$ cat src/rtl/imem_loader_pkg.sv
// Shared definitions for the instruction-memory loader and the instruction BRAM.
// DEPTH_WORDS lives here so the loader's capacity check and the BRAM depth agree.
package imem_loader_pkg;

  typedef enum logic [2:0] {
    ST_CNT_HI,
    ST_CNT_LO,
    ST_DATA,
    ST_WRITE,
    ST_DONE,
    ST_ERROR
  } imem_ld_state_t;

  localparam int unsigned BYTES_PER_WORD   = 4;
  localparam int unsigned WORD_BYTES_LOG2  = 2;
  localparam int unsigned IMEM_DEPTH_WORDS = 1024;

endpackage

$ cat src/rtl/imem_loader_byte_word_packer.sv
// Packs a big-endian byte stream into 32-bit words; word_valid_o fires on the
// accept of the last byte of a word, with word_o already holding the full word.
module byte_word_packer
  import imem_loader_pkg::*;
(
  input  logic        clk,
  input  logic        reset,
  input  logic        clear_i,
  input  logic        byte_en_i,
  input  logic [7:0]  byte_i,
  output logic [31:0] word_o,
  output logic        word_valid_o
);

  logic [WORD_BYTES_LOG2-1:0] idx_q;
  logic [31:0]                word_q;

  always_ff @(posedge clk) begin
    if (reset || clear_i) begin
      idx_q <= '0;
    end else if (byte_en_i) begin
      idx_q <= idx_q + WORD_BYTES_LOG2'(1);
    end
  end

  always_ff @(posedge clk) begin
    if (reset) begin
      word_q <= '0;
    end else if (byte_en_i) begin
      word_q <= word_o;
    end
  end

  // Earlier bytes shift toward the MSBs, so the first byte ends in bits 31:24.
  always_comb begin
    word_o       = {word_q[23:0], byte_i};
    word_valid_o = byte_en_i && (idx_q == WORD_BYTES_LOG2'(BYTES_PER_WORD - 1));
  end

endmodule

$ cat src/rtl/imem_loader.sv
// Fills instruction memory from a length-prefixed byte stream and holds the
// CPU in reset until the program has been written.
module imem_loader
  import imem_loader_pkg::*;
#(
  parameter int unsigned DEPTH_WORDS = IMEM_DEPTH_WORDS,
  parameter logic [31:0] BASE_ADDR   = 32'h0000_0000
) (
  input  logic        clk,
  input  logic        reset,
  input  logic        start,
  input  logic [7:0]  in_data,
  input  logic        in_valid,
  output logic        in_ready,
  output logic        mem_ena,
  output logic        mem_wea,
  output logic [31:0] mem_addr,
  output logic [31:0] mem_din,
  output logic        cpu_hold,
  output logic        load_done,
  output logic        load_error,
  output logic [15:0] words_written
);

  imem_ld_state_t state_q, state_d;
  logic [15:0]    count_q;
  logic [15:0]    words_q;
  logic [15:0]    words_inc;
  logic [15:0]    count_new;
  logic [31:0]    mem_addr_q;
  logic [31:0]    mem_din_q;
  logic [31:0]    packed_word;
  logic           word_valid;
  logic           accept;
  logic           rearm;

  assign accept    = in_valid && in_ready;
  assign rearm     = start && ((state_q == ST_DONE) || (state_q == ST_ERROR));
  assign words_inc = words_q + 16'd1;
  assign count_new = {count_q[15:8], in_data};

  byte_word_packer u_packer (
    .clk          (clk),
    .reset        (reset),
    .clear_i      (rearm),
    .byte_en_i    (accept && (state_q == ST_DATA)),
    .byte_i       (in_data),
    .word_o       (packed_word),
    .word_valid_o (word_valid)
  );

  always_ff @(posedge clk) begin
    if (reset) begin
      state_q <= ST_CNT_HI;
    end else begin
      state_q <= state_d;
    end
  end

  always_comb begin
    state_d = state_q;
    unique case (state_q)
      ST_CNT_HI: if (accept) state_d = ST_CNT_LO;
      ST_CNT_LO: begin
        if (accept) begin
          if (count_new == 16'd0)                   state_d = ST_DONE;
          else if (32'(count_new) > DEPTH_WORDS)    state_d = ST_ERROR;
          else                                      state_d = ST_DATA;
        end
      end
      ST_DATA:   if (word_valid) state_d = ST_WRITE;
      ST_WRITE:  state_d = (words_inc == count_q) ? ST_DONE : ST_DATA;
      ST_DONE,
      ST_ERROR:  if (start) state_d = ST_CNT_HI;
      default:   state_d = ST_CNT_HI;
    endcase
  end

  // Address and data are captured on the last byte's accept edge so they are
  // already stable during the single WRITE cycle and hold afterwards.
  always_ff @(posedge clk) begin
    if (reset) begin
      count_q    <= '0;
      words_q    <= '0;
      mem_addr_q <= BASE_ADDR;
      mem_din_q  <= '0;
    end else begin
      if (accept && (state_q == ST_CNT_HI)) count_q[15:8] <= in_data;
      if (accept && (state_q == ST_CNT_LO)) count_q[7:0]  <= in_data;
      if (word_valid) begin
        mem_din_q  <= packed_word;
        mem_addr_q <= BASE_ADDR + (32'(words_q) << WORD_BYTES_LOG2);
      end
      if (state_q == ST_WRITE) words_q <= words_inc;
      if (rearm)               words_q <= '0;
    end
  end

  always_comb begin
    in_ready      = !reset && ((state_q == ST_CNT_HI) || (state_q == ST_CNT_LO) ||
                               (state_q == ST_DATA));
    mem_ena       = (state_q == ST_WRITE);
    mem_wea       = (state_q == ST_WRITE);
    mem_addr      = mem_addr_q;
    mem_din       = mem_din_q;
    cpu_hold      = (state_q != ST_DONE);
    load_done     = (state_q == ST_DONE);
    load_error    = (state_q == ST_ERROR);
    words_written = words_q;
  end

endmodule

$ cat config.mk
export PLATFORM = ihp-sg13g2
export DESIGN_NAME = imem_loader
export DESIGN_NICKNAME = d
export VERILOG_FILES = /design/src/rtl/imem_loader_pkg.sv /design/src/rtl/imem_loader_byte_word_packer.sv /design/src/rtl/imem_loader.sv
export SDC_FILE = /design/constraint.sdc
export NUM_CORES = 1
export LEC_CHECK = 0
export BUFFER_PORTS_ARGS = -buffer_cell sg13g2_buf_2
export CAP_MARGIN = 20
export CORE_MARGIN = 30
export CORE_UTILIZATION = 51
export CTS_CLUSTER_SIZE = 5
export DETAILED_ROUTE_END_ITERATION = 10
export GPL_TIMING_DRIVEN = 0
export PLACE_DENSITY = 0.88
export SYNTH_ARGS = -nofsm -noshare
export SYNTH_HDL_FRONTEND = slang
export SYNTH_SLANG_ARGS = --single-unit
$ cat constraint.sdc
create_clock -name clk -period 1.3 [get_ports clk]
set_input_delay 0.195 -clock clk [delete_from_list [all_inputs] [get_ports clk]]
set_output_delay 0.195 -clock clk [all_outputs]
set_load 0.005 [all_outputs]
==> results of run 1 <==
-- layer usage --
metal   global-route usage [%]  vias to the layer above  share of wire [%]
Metal1                       -                     2621                  -
Metal2                    21.3                     2732                 50
Metal3                    11.1                      463                 39
Metal4                   0.370                       18                 11
Metal5                  0.0419                        -               0.19
-- worst paths after layout --
check	start	slack (ns)	cells after the start	endpoint
setup / recovery	words_written[6]	-0.15	9	words_written[9]
hold / removal	in_data[2]	0.12	3	count_q[2]
setup reg to reg	words_written[6]	-0.15	9	words_written[9]
hold reg to reg	mem_addr[11]	0.29	2	mem_addr[11]
-- area by class of cell --
type | instances | area, µm² | area share, %
repair buffers | 158 | 1790 | 12.5
clock inverters | 3 | 16.3 | 0.115
clock buffers | 17 | 749 | 5.27
multi-input cells | 449 | 4390 | 30.9
flip-flops and latches | 109 | 5350 | 37.6
tie cells | 125 | 907 | 6.38
plain buffers | 62 | 965 | 6.78
inverters | 9 | 61.7 | 0.434
-- power breakdown --
part           switching [mW]  total (mW)  internal [mW]
Combinational           0.227       0.332          0.105
Clock                    1.02        2.87           1.85
Sequential             0.0165        4.58           4.57
Total                    1.27        7.79           6.52
-- flip-flops by register name, summed over array words and instances (netlist names) --
| name | cells |
|---|---|
| mem_addr | 16 |
| u_packer.word_q | 24 |
| state_q | 3 |
| mem_din | 32 |
| count_q | 16 |
| u_packer.idx_q | 2 |
| words_written | 16 |
-- logic make-up after synthesis --
logic type / share of synthesized area (%)
other cells: 0.141
xor+xnor: 4.50
compound gates: 11.0
simple gates: 22.7
mux: 0.915
buf+inv: 8.94
flops: 51.8
-- synthesized netlist by cell type (7+ instances only) --
cell type	instances
buf_2	7
buf_1	42
nand3_1	10
nand2b_1	11
nor2b_1	7
nor3_1	9
inv_1	9
dfrbpq_1	109
nor4_1	8
nand2_1	187
a21oi_1	97
xnor2_1	20
xor2_1	12
nor2_1	30
o21ai_1	17
buf_8	10
-- worst max-delay path, stage by stage (launching register included) --
cell,delay (ns)
dfrbpq_2,0.21
buf_16,0.08
buf_1,0.16
nand3_1,0.15
nor3_1,0.11
and2_1,0.11
buf_1,0.15
nand2_1,0.13
xor2_1,0.13
nor2_1,0.09
-- layout by cell type, fill, tap and decap left out, types with 10 or more instances in the layout --
cell      synthesis  routed
buf_4             6      10
buf_8            10      24
a21oi_1          97      72
buf_2             7      95
buf_16            4      30
nand2_2           1      50
xnor2_1          20      20
tielo             1      16
dfrbpq_1        109     102
buf_1            42      78
nor2_1           30      27
inv_1             9      11
xor2_1           12      12
nand2b_1         11      10
a21oi_2           0      25
tiehi             1     109
nand2_1         187     138
nand3_1          10      10
o21ai_1          17      17
-- repair_timing --
item | CTS | global route
endpoints found under the setup margin | 92 | 99
gates resized for setup | 57 | 122
endpoints found under the hold margin | 0 | 0
setup buffers | 29 | 21
pin swaps | 16 | 32
-- per-stage QoR --
stage          instances  TNS [ns]
2_1_floorplan        761         0
3_3_place_gp         842     -2.19
3_5_place_dp         876    -25.99
4_1_cts              918   -0.0330
5_1_grt              932     -4.15
6_report             932     -2.51
==> impl_metrics.json, run 1 <==
{
  "outcome": "finished, violations left",
  "violations": "fanout limit, setup timing",
  "holdBufCountCts": 0,
  "wl_metal4_mm": 3.21,
  "min_path_type": "input port to flip-flop",
  "ir_worst_vdd_v": 0.0107,
  "dr.first_iter.drc_count": 506,
  "hold_viol_final": 0,
  "drc_errors": 0,
  "cts_max_level": 4,
  "gp_congestion": 0.514,
  "cap_violations": 0,
  "setup_viol": 52,
  "cts_buffer_depth": 2,
  "post_dp_cell_area_um2": 12200,
  "dr.pass1.iters": 5,
  "drv_fanout": 1,
  "skew_ns": 0.00699,
  "cts_tree": "built",
  "arrival_ns": 1.61,
  "relSlewSlack_pct": 88.7,
  "rsz0062_at_grt": "yes",
  "end_kind": "flip-flop",
  "start_util_pct": 52.1,
  "numCtsBuffers": 17,
  "finalPower_mw": 7.79,
  "synth.area.top_cells": "dfrbpq_1 (52%), nand2_1 (13%), a21oi_1 (8.5%)",
  "num_vias": 5834,
  "fp.dieH_um": 202,
  "clock-sinks": 109,
  "nWellTaps": 0,
  "yosys_warnings": 1,
  "drt-wirelength-per-cell_um": 32.2,
  "syn_inst": 638,
  "p_leak_nw": 482,
  "fin_crit_sh_pct": 111,
  "crit_path_max_fanout": 6,
  "clk_root_buffer_cell": "buf_8",
  "io_buffers": 81,
  "core_um2": 19800,
  "fin_util_pct": 71.9,
  "synth_cell_types": 35,
  "fillers": 760,
  "period_needed_ns": 1.45,
  "postRouteAntennaNets": 0,
  "wl_mm": 30.0,
  "worstMarginPinSlew_ns": 0.283,
  "metal3WireLength_mm": 11.7,
  "synth_area_leader_cell": "dfrbpq_1",
  "cp_data_required_time_ns": 1.47,
  "max_freq_mhz": 692,
  "syn_to_final_growth_pct": 38.0,
  "die_area_um2": 40900,
  "wl_metal2_mm": 15.0,
  "final_area_um2": 14200,
  "dp_hpwl_mm": 17.6,
  "synth.top_cell.area_share_pct": 51.8,
  "fin_nets": 943,
  "syn_area_um2": 10300,
  "layout_setup_ws_ns": -0.146,
  "holdWs_ns": 0.119,
  "drive_gt1_share_pct": 28.2,
  "io_pins": 98,
  "grt_use_total_pct": 7.91,
  "insertedDiodeCount": 0,
  "grt_pass1_wl_mm": 37.4,
  "pre_cts_ws_ns": -0.488,
  "startpoint_type": "flip-flop",
  "synth_seq_cells": 109,
  "clk_pin_slew_ns": 0.03,
  "grt.overflow.total": 0,
  "clock_latency_ns": 0.30,
  "grt_pass1_vias": 5106,
  "antenna_found_initial": 0,
  "rows": 37,
  "grt_max_degree": 17,
  "synth_top_flop_cell": "dfrbpq_1",
  "power_density_nw_per_um2": 547,
  "vias_per_cell": 6.26,
  "drv_slew": 0,
  "yosysSeqAreaShare_pct": 51.8,
  "die_w_um": 202,
  "syn_avg_cell_area_um2": 16.2,
  "crit_type": "flip-flop to flip-flop"
}
Power figures use the tool's default switching activity.
==> run 2: changes to the inputs <==
CORE_ASPECT_RATIO = 0.9   (was default)
SKIP_CTS_REPAIR_TIMING = 1   (was default)
==> impl_metrics.json, run 2 (same netlist as run 1, synthesis figures left out) <==
{
  "reg2reg_from": "words_written[0]",
  "end_kind": "flip-flop",
  "io_buffers": 81,
  "layoutNonFillerInstCount": 927,
  "power_density_nw_per_um2": 541,
  "dr.first_iter.drc_count": 465,
  "start_util_pct": 52.2,
  "drv_fanout": 1,
  "startpoint_type": "flip-flop",
  "grt.overflow.total": 0,
  "cp_data_required_time_ns": 1.46,
  "cpMostUsedCell": "nand4_1",
  "grt_pass1_wl_mm": 33.2,
  "max_freq_mhz": 676,
  "gp_congestion": 0.521,
  "worstMarginPinSlew_ns": 0.285,
  "fin_crit_sh_pct": 114,
  "rr_endpoint": "state_q[1]",
  "ir_worst_vdd_v": 0.00882,
  "period_needed_ns": 1.48,
  "grt_pass1_vias": 4806,
  "fp.dieH_um": 195,
  "io_pins": 98,
  "setup_viol": 73,
  "vias_per_cell": 6.03,
  "drv_slew": 0,
  "crit_type": "flip-flop to flip-flop",
  "wl_mm": 28.5,
  "r2r_cells": 9,
  "drc_errors": 0,
  "arrival_ns": 1.64,
  "clock_latency_ns": 0.31,
  "core_um2": 19700,
  "rsz0062_at_grt": "yes",
  "rows": 35,
  "dr.pass1.iters": 4,
  "path_cells": "buf_8 > nand4_1 > buf_2 > nor3_1 > mux2_1 > nand4_1 > buf_4 > nor4_1 > a21oi_1",
  "r2r_slack_ns": -0.18,
  "layout_setup_ws_ns": -0.180,
  "cts_max_level": 4,
  "crit_path_max_fanout": 6,
  "insertedDiodeCount": 0,
  "dp_hpwl_mm": 17.4,
  "placedCellCount": 876,
  "wl_metal2_mm": 14.6,
  "p_leak_nw": 477,
  "final_cell_mix": "nand2_1 (127), tiehi (109), dfrbpq_1 (99), buf_2 (96), buf_1 (75)",
  "critPathMaxStageDelay_ns": 0.20,
  "setup_tns_ns": -4.36,
  "cap_violations": 0,
  "grt_use_total_pct": 7.03,
  "num_vias": 5594,
  "largest_register_ffs": 32,
  "cp_slowest_cell": "dfrbpq_2",
  "fillers": 746,
  "hold_viol_final": 0,
  "drive_gt1_share_pct": 30.4,
  "drt-wirelength-per-cell_um": 30.8,
  "clk_pin_slew_ns": 0.03,
  "layout_commonest_cell": "nand2_1",
  "clock-sinks": 109,
  "cts_tree": "built",
  "cts_buffer_depth": 2,
  "violations": "fanout limit, setup timing",
  "grt_max_degree": 17,
  "metal3WireLength_mm": 11.0,
  "setup.worst_path.end": "state_q[1]",
  "clk_root_buffer_cell": "buf_8",
  "nWellTaps": 0,
  "postRouteAntennaNets": 0,
  "timing.critical_path.from": "words_written[0]",
  "antenna_found_initial": 0,
  "relSlewSlack_pct": 88.6,
  "die_area_um2": 40900,
  "syn_to_final_growth_pct": 38.8,
  "die_w_um": 210,
  "min_path_type": "input port to flip-flop",
  "numCtsBuffers": 17,
  "wl_metal4_mm": 2.72,
  "fin_nets": 938,
  "outcome": "finished, violations left",
  "skew_ns": 0.0175
}
run 2: cell types whose count changed in the layout (fill, tap and decap cells not counted), sizes merged:
cell / delta
buf: -5
run 2: final cells by class:
| type | instances | area [µm²] | area share, % |
|---|---|---|---|
| Tie cell | 125 | 907 | 6.34 |
| Clock buffer | 17 | 749 | 5.24 |
| Timing Repair Buffer | 155 | 1860 | 13.0 |
| Multi-Input combinational cell | 449 | 4470 | 31.2 |
| Inverter | 9 | 54.4 | 0.380 |
| Sequential cell | 109 | 5360 | 37.4 |
| Buffer | 60 | 904 | 6.31 |
| Clock inverter | 3 | 16.3 | 0.114 |
run 2: layer usage:
metal	part of all wire (%)	vias to the layer above	GRT usage (%)
Metal3	39	396	10.9
Metal4	9.5	16	0.273
Metal5	0.35	-	0.0336
Metal1	-	2612	-
Metal2	51	2570	17.6
run 2: worst min-delay path by stage:
| stage | slack, ns | endpoint | depth (start not counted) | startpoint |
|---|---|---|---|---|
| final | 0.12 | u_packer.word_q[0] | 3 | in_data[0] |
| after global routing | 0.09 | mem_din[0] | 3 | in_data[0] |
| after CTS | 0.1 | count_q[4] | 3 | in_data[4] |
| after detailed placement | 0.29 | mem_din[27] | 2 | u_packer.word_q[19] |
| after global placement | 0.28 | mem_din[27] | 2 | u_packer.word_q[19] |
| after floorplan | 0.27 | mem_din[24] | 2 | u_packer.word_q[16] |
run 2: critical path, delay by kind of cell, from the launching register on:
kind | cells | cell delay, ns
buffers and inverters | 3 | 0.33
AO/OA/AOI/OAI | 1 | 0.10
multiplexers | 1 | 0.17
flip-flops | 1 | 0.20
AND/OR/NAND/NOR | 4 | 0.56
run 2: power by group:
| part | internal (mW) | switching [mW] | total (mW) |
|---|---|---|---|
| Combinational | 0.0984 | 0.221 | 0.319 |
| Sequential | 4.57 | 0.0160 | 4.58 |
| Clock | 1.85 | 0.984 | 2.83 |
| Total | 6.52 | 1.22 | 7.74 |
run 2: through the flow:
step	worst slack [ns]	util, %	power [mW]	cell area (µm²)	hold slack [ns]
after floorplan	0.0194	-	4.79	11200	0.273
after global placement	-0.213	60.5	4.85	11900	0.283
after detailed placement	-0.531	61.7	4.87	12200	0.285
after CTS	-0.569	65.6	7.66	13000	0.0994
after global routing	-0.228	72.5	7.90	14300	0.0864
final	-0.180	72.5	7.74	14300	0.119
==> run 3: changes to the inputs <==
PLACE_DENSITY = 0.77   (was 0.88)
==> impl_metrics.json, run 3 (same netlist as run 1, synthesis figures left out) <==
{
  "outcome": "finished, violations left",
  "violations": "fanout limit, setup timing",
  "drive_gt1_share_pct": 25.0,
  "sw_frac_of_total_pct": 15.3,
  "power_density_nw_per_um2": 554,
  "holdWs_ns": 0.119,
  "fin_nets": 935,
  "min_path_type": "input port to flip-flop",
  "dr.first_iter.drc_count": 256,
  "relSlewSlack_pct": 88.0,
  "cp_slowest_cell": "dfrbpq_2",
  "crit_type": "flip-flop to flip-flop",
  "critPathMaxStageDelay_ns": 0.20,
  "p_leak_nw": 472,
  "start_util_pct": 52.2,
  "fp.dieH_um": 195,
  "skew_ns": 0.00395,
  "crit_buf_inv": 3,
  "dr.pass1.iters": 4,
  "combPwrFrac_pct": 3.9,
  "power_frac_clock_pct": 36.5,
  "grt_pass1_vias": 4940,
  "hold_start": "in_data[2]",
  "setup_viol": 31,
  "hold-path-endpoint": "mem_din[2]",
  "layout_setup_ws_ns": -0.137,
  "postRouteAntennaNets": 0,
  "grt_pass1_wl_mm": 33.5,
  "fin_crit_sh_pct": 111,
  "cts_max_level": 4,
  "rows": 35,
  "syn_to_final_growth_pct": 34.7,
  "num_vias": 5063,
  "rsz0062_at_grt": "yes",
  "crit_family": "simple AND/OR/NAND/NOR gates",
  "nWellTaps": 0,
  "drv_slew": 0,
  "core_um2": 19700,
  "drc_errors": 0,
  "r2r_slack_ns": -0.14,
  "final_cell_mix": "nand2_1 (158), tiehi (109), dfrbpq_1 (99), buf_2 (98), a21oi_1 (79)",
  "clock-sinks": 109,
  "die_w_um": 210,
  "grt_use_total_pct": 7.02,
  "hold_viol_final": 0,
  "p_int_mw": 6.52,
  "fillers": 887,
  "die_area_um2": 40900,
  "numCtsBuffers": 17,
  "hold_path_depth": 3,
  "cap_violations": 0,
  "p_seq_share_pct": 59.6,
  "antenna_found_initial": 0,
  "insertedDiodeCount": 0,
  "clock_latency_ns": 0.30,
  "layout_commonest_cell": "nand2_1",
  "io_buffers": 81,
  "drv_fanout": 1,
  "switchingPower_mw": 1.18,
  "io_pins": 98,
  "clk_root_buffer_cell": "buf_8",
  "grt.overflow.total": 0,
  "ir_worst_vdd_v": 0.0142,
  "clk_pin_slew_ns": 0.03,
  "placedCellCount": 876,
  "path_cells": "buf_8 > nand4_1 > buf_2 > nor4_2 > buf_2 > a21oi_2 > nor4_2 > a21o_1",
  "layoutNonFillerInstCount": 924,
  "largest_register_ffs": 32,
  "vias_per_cell": 5.48,
  "arrival_ns": 1.62,
  "wl_mm": 23.7,
  "cts_buffer_depth": 2,
  "period_needed_ns": 1.44,
  "r2r_cells": 8,
  "reg2reg_from": "words_written[0]",
  "end_kind": "flip-flop",
  "crit_path_max_fanout": 8,
  "cts_tree": "built",
  "startpoint_type": "flip-flop",
  "max_freq_mhz": 696,
  "dp_hpwl_mm": 17.7,
  "gp_congestion": 0.549,
  "drt-wirelength-per-cell_um": 25.6,
  "cp_data_required_time_ns": 1.48,
  "grt_max_degree": 17,
  "worstMarginPinSlew_ns": 0.301,
  "rr_endpoint": "state_q[2]"
}
## run 3: cell count changes in the layout (fill, tap and decap cells not counted), sizes merged
cell / change
buf: -3
## run 3: through the flow
step           cell area (µm²)  power [mW]  setup TNS (ns)  setup slack [ns]  utilization [%]
2_1_floorplan            11200        4.79               0            0.0194                -
3_3_place_gp             11900        4.85           -2.60            -0.234             60.5
3_5_place_dp             12200        4.87          -24.97            -0.472             61.7
4_1_cts                  13000        7.67          -27.41            -0.505             65.6
5_1_grt                  13900        7.87           -3.21            -0.205             70.3
6_report                 13900        7.69          -0.794            -0.137             70.3
## run 3: worst max-delay path by stage
| stage | start | endpoint | slack [ns] | cells after the start |
|---|---|---|---|---|
| detailed placement | state_q[1] | mem_addr[12] | -0.47 | 13 |
| global route | words_written[0] | state_q[2] | -0.20 | 8 |
| CTS | state_q[1] | mem_addr[12] | -0.51 | 13 |
| finish | words_written[0] | state_q[2] | -0.14 | 8 |
| global placement | words_written[6] | state_q[1] | -0.23 | 7 |
| floorplan | words_written[6] | state_q[2] | 0.02 | 7 |
## run 3: worst min-delay path, stage by stage
cell	delay (ns)
buf_2	0.10
nand2_2	0.04
a21oi_1	0.05
## run 3: power groups by stage
stage          sequential (mW)  clock, mW  combinational, mW
2_1_floorplan             4.62          0              0.168
3_3_place_gp              4.62          0              0.228
4_1_cts                   4.58       2.84              0.253
6_report                  4.58       2.81              0.303
5_1_grt                   4.58       2.96              0.334
3_5_place_dp              4.62          0              0.250
## run 3: layer usage
layer	wire, µm	vias to the layer above	global-route usage [%]
Metal1	-	2610	-
Metal2	12000	2269	16.7
Metal3	10400	182	11.7
Metal4	1160	2	0.147
Metal5	8	-	0
## run 3: cell type report
class                   count  area [µm²]  area share [%]
plain buffers              64         878            6.32
clock buffers              17         749            5.39
clock inverters             3        16.3           0.118
inverters                   9        50.8           0.366
multi-input cells         449        4260            30.7
flip-flops and latches    109        5360            38.6
tie cells                 125         907            6.53
repair buffers            148        1670            12.0
